### src/rtl/hazard_ctrl.sv
// Pipeline hazard and stall controller: load-use bubbles, taken-branch squash, data-memory
// wait freeze and the HLT drain sequence, plus a saturating stall-cycle counter.
module hazard_ctrl #(
    parameter int DRAIN_CYCLES = 3,
    parameter int CNT_W        = 16
) (
    input  logic             clk,
    input  logic             rst,
    input  logic [3:0]       id_SrcReg1,
    input  logic [3:0]       id_SrcReg2,
    input  logic             id_use1,
    input  logic             id_use2,
    input  logic             id_halt,
    input  logic             ex_Data_Mem_en,
    input  logic             ex_Data_Mem_wr,
    input  logic             ex_WriteReg,
    input  logic [3:0]       ex_DstReg,
    input  logic             ex_flush,
    input  logic             ex_branch_taken,
    input  logic             mem_busy,
    output logic             pc_en,
    output logic             ifid_en,
    output logic             ifid_flush,
    output logic             idex_en,
    output logic             idex_flush,
    output logic             exmem_en,
    output logic             halted,
    output logic [CNT_W-1:0] stall_cnt
);

    localparam int            DW         = (DRAIN_CYCLES > 1) ? $clog2(DRAIN_CYCLES) : 1;
    localparam logic [DW-1:0] DRAIN_LOAD = DW'(DRAIN_CYCLES - 1);

    typedef enum logic [1:0] {
        ST_RUN    = 2'd0,
        ST_DRAIN  = 2'd1,
        ST_HALTED = 2'd2
    } state_t;

    state_t           r_state;
    state_t           w_next_state;
    logic [DW-1:0]    r_drain_cnt;
    logic [DW-1:0]    w_next_drain;
    logic             r_halted;
    logic [CNT_W-1:0] r_stall_cnt;

    logic w_ex_valid;
    logic w_src1_hit;
    logic w_src2_hit;
    logic w_load_use;
    logic w_branch;
    logic w_pc_en;
    logic w_ifid_en;
    logic w_ifid_flush;
    logic w_idex_en;
    logic w_idex_flush;
    logic w_exmem_en;

    assign w_ex_valid = !ex_flush;
    assign w_src1_hit = id_use1 && (id_SrcReg1 == ex_DstReg);
    assign w_src2_hit = id_use2 && (id_SrcReg2 == ex_DstReg);
    // A load in EX whose destination feeds the ID instruction; R0 is compared like any other.
    assign w_load_use = w_ex_valid && ex_Data_Mem_en && !ex_Data_Mem_wr && ex_WriteReg
                        && (w_src1_hit || w_src2_hit);
    assign w_branch   = w_ex_valid && ex_branch_taken;

    always_comb begin
        // NOTE: every output of this block gets a default first so no path infers a latch.
        w_pc_en      = 1'b0;
        w_ifid_en    = 1'b0;
        w_ifid_flush = 1'b0;
        w_idex_en    = 1'b0;
        w_idex_flush = 1'b0;
        w_exmem_en   = 1'b0;
        w_next_state = r_state;
        w_next_drain = r_drain_cnt;

        if (rst) begin
            case (r_state)
                ST_RUN: begin
                    if (mem_busy) begin
                        // Whole pipeline freezes; defaults already hold everything.
                    end else if (w_branch) begin
                        w_pc_en      = 1'b1;
                        w_ifid_en    = 1'b1;
                        w_ifid_flush = 1'b1;
                        w_idex_en    = 1'b1;
                        w_idex_flush = 1'b1;
                        w_exmem_en   = 1'b1;
                    end else if (w_load_use) begin
                        w_idex_en    = 1'b1;
                        w_idex_flush = 1'b1;
                        w_exmem_en   = 1'b1;
                    end else if (id_halt) begin
                        w_idex_en    = 1'b1;
                        w_exmem_en   = 1'b1;
                        w_next_state = ST_DRAIN;
                        w_next_drain = DRAIN_LOAD;
                    end else begin
                        w_pc_en    = 1'b1;
                        w_ifid_en  = 1'b1;
                        w_idex_en  = 1'b1;
                        w_exmem_en = 1'b1;
                    end
                end
                ST_DRAIN: begin
                    // Only bubbles or the HLT occupy EX here, so a branch cannot be taken.
                    w_idex_flush = 1'b1;
                    if (!mem_busy) begin
                        w_idex_en  = 1'b1;
                        w_exmem_en = 1'b1;
                        if (r_drain_cnt == '0) begin
                            w_next_state = ST_HALTED;
                        end else begin
                            w_next_drain = r_drain_cnt - DW'(1);
                        end
                    end
                end
                ST_HALTED: begin
                end
                default: begin
                    w_next_state = ST_RUN;
                    w_next_drain = '0;
                end
            endcase
        end
    end

    always_ff @(posedge clk or negedge rst) begin
        if (!rst) begin
            r_state     <= ST_RUN;
            r_drain_cnt <= '0;
            r_halted    <= 1'b0;
            r_stall_cnt <= '0;
        end else begin
            // NOTE: sequential state uses non-blocking assignments so every flop samples pre-edge values.
            r_state     <= w_next_state;
            r_drain_cnt <= w_next_drain;
            r_halted    <= (w_next_state == ST_HALTED);
            if ((r_state != ST_HALTED) && !w_pc_en && (r_stall_cnt != '1)) begin
                r_stall_cnt <= r_stall_cnt + CNT_W'(1);
            end
        end
    end

    assign pc_en      = w_pc_en;
    assign ifid_en    = w_ifid_en;
    assign ifid_flush = w_ifid_flush;
    assign idex_en    = w_idex_en;
    assign idex_flush = w_idex_flush;
    assign exmem_en   = w_exmem_en;
    assign halted     = r_halted;
    assign stall_cnt  = r_stall_cnt;

endmodule

### config.mk
export PLATFORM = ihp-sg13g2
export DESIGN_NAME = hazard_ctrl
export DESIGN_NICKNAME = d
export VERILOG_FILES = /design/src/rtl/hazard_ctrl.sv
export SDC_FILE = /design/constraint.sdc
export NUM_CORES = 1
export LEC_CHECK = 0
export BUFFER_PORTS_ARGS = -buffer_cell sg13g2_buf_2
export CAP_MARGIN = 20
export CORE_ASPECT_RATIO = 1.75
export CORE_MARGIN = 20
export CORE_UTILIZATION = 28
export CTS_CLUSTER_DIAMETER = 60
export DETAILED_ROUTE_END_ITERATION = 8
export PLACE_DENSITY = 0.59
export SKIP_LAST_GASP = 1
export SYNTH_ARGS = -nofsm -noshare
export SYNTH_HDL_FRONTEND = slang
export SYNTH_SLANG_ARGS = --single-unit
### constraint.sdc
create_clock -name clk -period 2.5 [get_ports clk]
set_clock_uncertainty 0.05 [all_clocks]
set_input_delay 0.125 -clock clk [delete_from_list [all_inputs] [get_ports clk]]
set_output_delay 0.125 -clock clk [all_outputs]
set_load 0.05 [all_outputs]
==> Yosys cells after proc, flatten, opt, wreduce, memory -nomap -nowiden <==
Index checks and enable logic that the tools add are counted.
{ "totals": {"regBits": 21, "in_bits": 23, "out_inout_bits": 23} }
{ "op_classes": {"add_sub_neg": 2, "n_eq_ne": 13, "n_mux": 33, "bitwise_logic": 1, "n_reduce_logical": 17} }
{ "op_table": {"columns": ["op", "count"], "rows": [
  ["$mux W2", 13],
  ["$mux W1", 17],
  ["$add A16 B1 Y16 const B", 1],
  ["$ne A16 B16 Y1 const B", 1],
  ["$ne A2 B2 Y1 const B", 7],
  ["$pmux W2 S3", 2],
  ["$logic_and A1 B1 Y1", 9],
  ["$eq A4 B4 Y1", 2],
  ["$reduce_and A8 Y1", 1],
  ["$eq A2 B2 Y1 const B", 2],
  ["$logic_not A2 Y1", 2],
  ["$logic_not A1 Y1", 3],
  ["$eq A2 B1 Y1 const B", 1],
  ["$pmux W1 S2", 1],
  ["$reduce_or A2 Y1", 1],
  ["$sub A2 B1 Y2 const B", 1],
  ["$logic_or A1 B1 Y1", 1],
  ["$not A1 Y1", 1]
]} }

==> Depth between registers and ports, before layout <==
Gate-level depths: netlist (run 1).
{ "logic_depth": {"word_depth": 13, "mapped_depth": 8} }

==> Worst setup path before layout (run 1) <==
OpenSTA, ideal clock, no wires.
{ "synth_timing": {"path_type": "flip-flop to flip-flop", "from": "register r_state[1]", "to": "register r_stall_cnt[12] (netlist: stall_cnt[12])", "setup_ps": 132, "arrival_time_ps": 1571, "required_ps": 2318, "setup_slack_ps": 747, "path_stages_with_launch": 9, "period_less_slack_ps": 1753, "path_cell_list": "dfrbpq_1 -> nand2b_1 -> nor2_1 -> and3_1 -> or4_1 -> buf_4 -> buf_16 -> nor4_1 -> xor2_1"} }
{ "synth_between": {"elab_chain_cells": 6, "elab_cells_between_ends": 7, "cone_classes": "eq/ne: 1; mux: 2; reduce/logical: 4"} }
{ "synth_rtl": {"columns": ["item", "line_no", "source"], "rows": [
  ["from (decl)", "40", "state_t r_state;"],
  ["from (signal assigned)", "137", "r_state <= w_next_state;"],
  ["$logic_not A2 Y1", "79", "case (r_state)"],
  ["$mux W1", "79", null],
  ["$mux W1", "78", "if (rst) begin"],
  ["$logic_not A1 Y1", "140", "if ((r_state != ST_HALTED) && !w_pc_en && (r_stall_cnt != '1)) begin"],
  ["$logic_and A1 B1 Y1 * (2 in series)", "140", null],
  ["to (signal assigned)", "141", "r_stall_cnt <= r_stall_cnt + CNT_W'(1);"],
  ["to (decl)", "45", "logic [CNT_W-1:0] r_stall_cnt;"]
]} }
Mark *: on every way between the ends. The rest lies on a longest branch, timed or not.
A chain may end at the register's enable or synchronous reset.

==> Final worst setup path (run 1) <==
{ "layout_timing": {"from": "register r_stall_cnt[1] (netlist: stall_cnt[1])", "to": "register r_stall_cnt[2] (netlist: stall_cnt[2])"} }
{ "layout_between": {"elab_chain_cells": 2, "elab_cells_between_ends": 3, "cone_classes": "add/sub: 1; eq/ne: 1; reduce/logical: 1"} }
{ "layout_rtl": {"columns": ["item"], "rows": [
  ["branches (longest 2 deep; another with $add A16 B1 Y16)"]
]} }
Several ways; the timed one is not identified.

==> flow_results.org, run 1 <==
** Route
- Wire segments on Metal4 add up to 120 microns in the final route.
- First-iteration detailed-routing DRC count :: 27
- For this block, the routed nets add up to 4560 microns of wire.
- The detail route stage leaves a number of antenna-violating nets equal to 0.
- WL Metal2 :: 2240 microns
- Mean routed wirelength per cell :: 25.2 microns
- Vias per Instance :: 5.58
- In the routed design, unresolved DRC markers number 0.
- Pre-Repair DR Iteration Count :: 4
- Detailed routing inserted a total of 1010 vias.
- Metal3 wire length :: 2190 microns

** Global route
- GR Util All Layers :: 0.0400
- Entering global routing, the biggest net connects 9 pins.
- Leftover overflow at the end of global routing :: 0
- The number of antenna violations at the first check in global routing came to 0.
- The number of global-route vias before repair came to 1069.
- Global-route wire length before repair :: 7050 microns

** Timing
- Final Max Slew Viols :: 0
- Setup_tns :: 0 ns
- Timing would allow up to 636 MHz.
- Worst Hold Slack :: 0.0817 ns
- After layout, the minimum clock period comes to 1.57 ns.
- Headroom to the max-slew limit came out at 0.880.
- Setup ws final :: 0.929 ns
- Max-fanout violation count :: 0
- Post-route fraction of the period consumed by the critical path :: 0.628
- Setup-violating endpoint count in the final report :: 0
- Final-report hold violation count :: 0
- RSZ-0062 raised after global routing :: no
- Transition time of the tightest slew-check pin :: 0.301 ns

** Clock network
- Clock tree synthesis found a total of 21 sinks.
- Buffer type at the clock tree root :: buf_4
- After clock tree synthesis, the clock-pin slew on the worst setup and hold paths is 0.04 ns.
- Buffers inserted to repair hold after CTS numbered 0.
- The H-tree was split into 2 levels.
- TritonCTS clock tree :: built
- After clock tree synthesis, the repair step resized 0 gates.
- Skew-Pair Late Insertion Delay :: 0.19 ns
- Buffers added to address setup during post-CTS repair amount to 0.
- In this run, CTS created clock tree buffers numbering 5.
- In this run the deepest clock path goes through 2 buffers.

** Setup path
- Critical path required time :: 2.51 ns
- In this run the critical register-to-register path is launched from stall_cnt[1]$_DFFE_PN0P_.
- The setup check on the worst reg-to-reg path leaves a slack of 0.93 ns.
- CP Cell Sequence :: and4_1 > and4_2 > and4_2 > or4_1 > buf_1 > or2_2 > xnor2_1
- STA classifies the critical path endpoint as a flip-flop.
- Crit start category :: flip-flop
- Maximum fanout encountered on the critical timing path :: 8
- The largest single stage delay on the critical path is 0.23 ns.
- Worst setup path category :: flip-flop to flip-flop
- Worst Reg-to-Reg Cells :: 7
- STA puts the critical path data arrival time at 1.59 ns.
- Worst R2R End :: stall_cnt[2]$_DFFE_PN0P_
- The largest individual stage delay along the critical path comes from the cell dfrbpq_1.
- Crit path top cell by count :: and4_2

** Layout
- Once layout is complete, the cells apart from fillers number 181.
- Share of cells above drive strength 1 :: 0.315
- Antenna diode count :: 0
- Net count reported at finish :: 203
- Layout Cell Area excl Fill :: 0.00266 sq mm
- Once layout is complete, the utilization of the core stands at 0.352.
- Compared with the post-synthesis result, the final layout area differs by 20.8%.

** Flow run
- Across the run, the number of max-cap violations was 0.

** Place
- Placed wire-length estimate after detailed placement :: 3850 microns
- RD Place Congestion :: 0.581
- Prior to clock tree synthesis, the placed netlist has a worst setup slack of 0.938 ns.
- Input and output buffers added on the ports amount to 45.
- Cell area after placement :: 0.00257 sq mm
- Placed Cells :: 173

** Floorplanning
- Number of placement rows :: 30
- Die width :: 107 microns
- During I/O placement, the number of pins put on the boundary was 46.
- The flow inserted 0 tap cells.
- The region available for standard cell placement spans 0.00757 sq mm.
- Initial core utilization :: 0.291
- The die is 157 microns tall.
- Overall die area :: 0.0168 sq mm

** Logic synthesis
- Proportion of synthesized chip area in sequential cells :: 0.467
- Most used flip-flop cell after synthesis :: dfrbpq_1
- Yosys synthesis warning count :: 1
- After synthesis, the netlist uses 29 different library cells.
- Post-Synthesis Cells :: 127
- Post-Syn Area :: 0.00220 sq mm
- Post-synthesis sequential element count :: 21
- Synth Area per Inst :: 17.3 sq um
- Syn Nets :: 150

** Power and ir drop
- For this design the ratio of total power to cell area is 547 mW/mm^2.
- In this run the static leakage power is 313 nW.
- Maximum VDD drop :: 1.91 mV
- Post-layout power :: 1.46 mW

** Worst hold path
- Tightest Hold Check Type :: input port to async pin

** Outcome
- Run status :: finished clean
[worst max-delay path by stage]
stage                                   from                         to  depth (start not counted)
finish              stall_cnt[1]$_DFFE_PN0P_   stall_cnt[2]$_DFFE_PN0P_                          7
CTS                 stall_cnt[1]$_DFFE_PN0P_   stall_cnt[2]$_DFFE_PN0P_                          7
detailed placement  stall_cnt[1]$_DFFE_PN0P_   stall_cnt[2]$_DFFE_PN0P_                          7
global route        stall_cnt[1]$_DFFE_PN0P_   stall_cnt[2]$_DFFE_PN0P_                          7
floorplan               r_state[1]$_DFF_PN0_  stall_cnt[12]$_DFFE_PN0P_                          8
global placement    stall_cnt[1]$_DFFE_PN0P_   stall_cnt[2]$_DFFE_PN0P_                          7
[cells by family after synthesis]
group,count (synthesis),synth area share
and+or+nand+nor,60,0.275
xor gates and xnor gates,22,0.145
AOI/OAI and AO/OA,12,0.0593
buffers and inverters,12,0.0535
DFF,21,0.467
[synthesized netlist by cell type (all sizes together) (5+ instances only)]
cell type  instances  share of area
o21ai              5          0.021
nor2               6          0.020
nor2b              5          0.021
nand3              5          0.021
nor4               6          0.035
dfrbpq            21           0.47
inv                8          0.020
xnor2              9          0.059
nand2              9          0.030
nor3               8          0.033
xor2              13          0.086
[power by group]
group / internal, mW / switching [mW] / total [mW]
Combinational: 0.193 / 0.363 / 0.556
Clock: 0.0771 / 0.0720 / 0.149
Sequential: 0.649 / 0.102 / 0.751
Total: 0.919 / 0.537 / 1.46
[registers in the layout, summed over array words and instances, names as in the netlist]
register / flops
r_drain_cnt: 2
stall_cnt: 16
halted: 1
r_state: 2
[area by class of cell]
type / instances / area [sq um]
clock inverter: 3 / 16.3
sequential: 21 / 1030
timing repair buffer: 50 / 445
inverter: 8 / 43.5
fill: 521 / 4900
clock buffer: 5 / 72.6
multi-input combinational: 94 / 1060
[worst max-delay path, delay by kind of cell, from the launching register on]
| kind | cells | cell delay, ns |
|---|---|---|
| xor gates and xnor gates | 1 | 0.08 |
| buffers and inverters | 1 | 0.19 |
| DFF | 1 | 0.23 |
| and+or+nand+nor | 5 | 0.91 |
[layer usage]
metal / vias up / track usage / part of all wire
Metal1: 563 / - / -
Metal2: 432 / 0.0960 / 0.49
Metal3: 15 / 0.0669 / 0.48
Metal4: 0 / 0 / 0.026
Metal5: - / 0 / 0
[cell usage in the layout (no fill, tap or decap)]
master     n
buf_2     45
dfrbpq_1  21
xor2_1    13
inv_1     11
xnor2_1    9
nand2_1    9
nor3_1     8
nor2_1     6
nor2b_1    5
o21ai_1    5
nand3_1    5
nor4_1     5
buf_4      5
buf_1      5
nand2b_1   4
and4_2     3
or2_2      3
a221oi_1   2
and3_1     2
or3_1      2
a22oi_1    2
a21o_1     2
or4_1      2
nand3b_1   2
nor4_2     1
or2_1      1
and4_1     1
a21oi_1    1
nand4_1    1
Note: power is estimated with default switching activity, not from simulation.
==> inputs of run 2 (changes only) <==
Settings changed: PLACE_DENSITY 0.59 to 0.61.
Clock period 2.5 ns to 1.4 ns, I/O delays scaled along.
==> flow_results.org, run 2 (same netlist as run 1, synthesis figures left out) <==
** Route
- First-iteration detailed-routing DRC count :: 58 (+110%)
- The number of nets with antenna violations after routing is 0 (unchanged).
- The iteration count of the initial detailed-routing pass came to 4 (unchanged).
- The via density per instance was 5.55 (-0.52%).
- The number of remaining DRC errors was 0 (unchanged).
- The total number of vias was 1088 (+7.7%).
- Mean routed wirelength per cell :: 24.3 microns (-3.6%)
- Post-detailed-routing wire length :: 4760 microns (+4.4%)

** Global route
- The total track usage came to 0.0404 (+0.000443).
- The fraction of Metal4 tracks used by global routing is 0 (unchanged).
- Grt Metal3 use :: 0.0651 (-0.00178)
- The number of global-route vias before repair is 1111 (+3.9%).
- The layer flagged by global routing as most heavily used is Metal2.
- The maximum number of pins on one net before global-route repair was 9 (unchanged).
- The number of antenna violations at the first check in global routing was 0 (unchanged).
- Global routing usage on Metal2 :: 0.100 (+0.00436)
- The remaining global-route overflow came to 0 (unchanged).
- Global-route wire length before repair :: 7100 microns (+0.72%)

** Timing
- Final-report hold violation count :: 0 (unchanged)
- Highest achievable clock rate :: 752 MHz (+18%)
- The max-fanout violation count was 0 (unchanged).
- Final period demand of the worst path :: 1.33 ns (-0.242 ns)
- The sum of negative setup slack came to 0 ns (unchanged).
- The actual slew at the worst max-slew pin was 0.257 ns (-0.0443 ns).
- Post-route fraction of the period consumed by the critical path :: 0.949 (+0.321)
- Setup ws final :: 0.0710 ns (-0.858 ns)
- Final Max Slew Viols :: 0 (unchanged)
- The number of failing setup endpoints in the final timing report came to 0 (unchanged).
- The tightest slew margin relative to the limit is 0.898 (+0.0177).

** Power and ir drop
- Maximum VDD drop :: 4.22 mV (+120%)
- The net switching component of the power was 0.985 mW (+83%).
- Total power divided by cell area :: 952 mW/mm^2 (+74%)
- The power share of the combinational group was 0.412 (+0.030).
- The proportion of power drawn by the clock network was 0.100 (-0.003).
- Internal Power :: 1.72 mW (+87%)
- Switching power as a share of total power :: 0.364 (-0.00492)
- The sequential cell fraction of total power is 0.488 (-0.027).
- The leakage component of the power came to 308 nW (-1.8%).

** Layout
- Flip-flop count of the largest register after layout :: 16 (unchanged)
- The final instance count without filler cells is 196 (+8.3%).
- The sequential cell area was 0.00105 sq mm (+1.6%).
- Layout Cell Area excl Fill :: 0.00284 sq mm (+6.9%)
- Area growth from synthesis to layout :: 29.2%
- Area of the multi-input gates :: 0.00108 sq mm (+2.4%)
- Most frequent cells in the layout :: 45 x buf_2, 18 x buf_1, 13 x xor2_1
- The library cell used most frequently in the layout, excluding fill and tap cells, is buf_2.
- Fin util :: 0.376 (+0.0242)
- The antenna cell count is 0 (unchanged).
- The filler cell count in the final layout is 498 (-4.4%).
- The share of layout cells above drive strength 1 came to 0.367 (+0.0524).
- The number of nets at the end of the flow is 218 (+7.4%).

** Setup path
- The arrival time at the worst endpoint was 1.35 ns (-0.24 ns).
- The data required time of the worst path was 1.42 ns (-1.09 ns).
- The critical path is of the flip-flop to flip-flop type.
- Maximum fanout encountered on the critical timing path :: 7 (-1)
- STA classifies the critical path startpoint as a flip-flop.
- Critical Path Sink Type :: flip-flop

** Clock network
- H-Tree Level Count :: 2 (unchanged)
- The cell sitting at the root of the clock tree is a buf_4.
- Post-CTS Hold Buffers :: 0 (unchanged)
- TritonCTS clock tree :: built
- Skew-Pair Late Insertion Delay :: 0.19 ns (about the same)
- The maximum buffer depth of the clock tree is 2 (unchanged).
- The clock-pin slew of the registers on the worst-case setup and hold paths came to 0.04 ns (about the same).
- Sink Count :: 21 (unchanged)
- The clock buffer count from CTS was 5 (unchanged).

** Floorplanning
- The number of tap instances came to 0 (unchanged).
- Vertical die dimension :: 157 microns (unchanged)
- The die span in x was 107 microns (unchanged).
- The row count was 30 (unchanged).
- Total I/O pin count :: 46 (unchanged)
- Overall die area :: 0.0168 sq mm (unchanged)
- The area of the core is 0.00757 sq mm (unchanged).
- The starting density of the core came to 0.291 (unchanged).

** Place
- Port Buf Inserts :: 45 (unchanged)
- Placement-stage worst setup slack :: 0.00537 ns (-0.933 ns)
- The routability congestion estimate from global placement came to 0.580 (about the same).
- Placed wire-length estimate after detailed placement :: 3960 microns (+2.6%)
- Cell area after placement :: 0.00273 sq mm (+6.0%)
- The number of instances in the placed design came to 186 (+7.5%).

** Worst hold path
- The worst hold path belongs to the class input port to flip-flop.

** Outcome
- Run status :: finished clean

** Flow run
- The max-cap check violation count is 0 (unchanged).
## run 2: cell count changes in the layout (fill, tap and decap cells not counted), sizes merged
cell / delta
buf: +15
## run 2: layout make-up
type / count / share of cell area
inverters: 8 / 0.0153
multi-input cells: 94 / 0.380
clock buffers: 5 / 0.0255
flip-flops and latches: 21 / 0.367
repair buffers: 65 / 0.206
clock inverters: 3 / 0.00574
## run 2: final timing paths
path / to / startpoint / slack, ns / cells after the start
min in group asynchronous: halted$_DFF_PN0_ / rst / 0.22 / 2
worst max register to register: stall_cnt[2]$_DFFE_PN0P_ / stall_cnt[3]$_DFFE_PN0P_ / 0.07 / 7
worst min register to register: stall_cnt[11]$_DFFE_PN0P_ / stall_cnt[11]$_DFFE_PN0P_ / 0.23 / 1
max in group asynchronous: stall_cnt[13]$_DFFE_PN0P_ / rst / 0.78 / 3
worst min-delay path: r_state[0]$_DFF_PN0_ / rst / 0.10 / 4
worst max-delay path: stall_cnt[2]$_DFFE_PN0P_ / stall_cnt[3]$_DFFE_PN0P_ / 0.07 / 7
## run 2: metrics by stage
stage,hold WS [ns],power (mW)
2_1_floorplan,0.117,2.10
3_3_place_gp,0.221,2.44
3_5_place_dp,0.220,2.45
4_1_cts,0.104,2.73
5_1_grt,0.141,2.85
6_report,0.105,2.71
## run 2: timing repair
action | CTS | global route
endpoints found under the setup margin | 0 | 11
setup buffers | 0 | 2
gates resized for setup | 0 | 1
## run 2: power groups by stage
stage	logic [mW]	clock network [mW]	registers, mW
2_1_floorplan	0.420	0	1.68
3_3_place_gp	1.11	0	1.34
3_5_place_dp	1.12	0	1.34
4_1_cts	1.12	0.282	1.33
5_1_grt	1.20	0.304	1.35
6_report	1.12	0.270	1.32
## run 2: critical path: stages, from the launching register on
cell and delay, ns:
dfrbpq_2 0.19, and4_1 0.17, and4_2 0.18, and4_2 0.19, or4_1 0.15, buf_8 0.12
or2_2 0.08, xnor2_1 0.07
## run 2: per-layer routing
| metal | vias up | routed length [microns] |
|---|---|---|
| Metal1 | 595 | - |
| Metal2 | 478 | 2400 |
| Metal3 | 15 | 2250 |
| Metal4 | 0 | 109 |
| Metal5 | - | 0 |
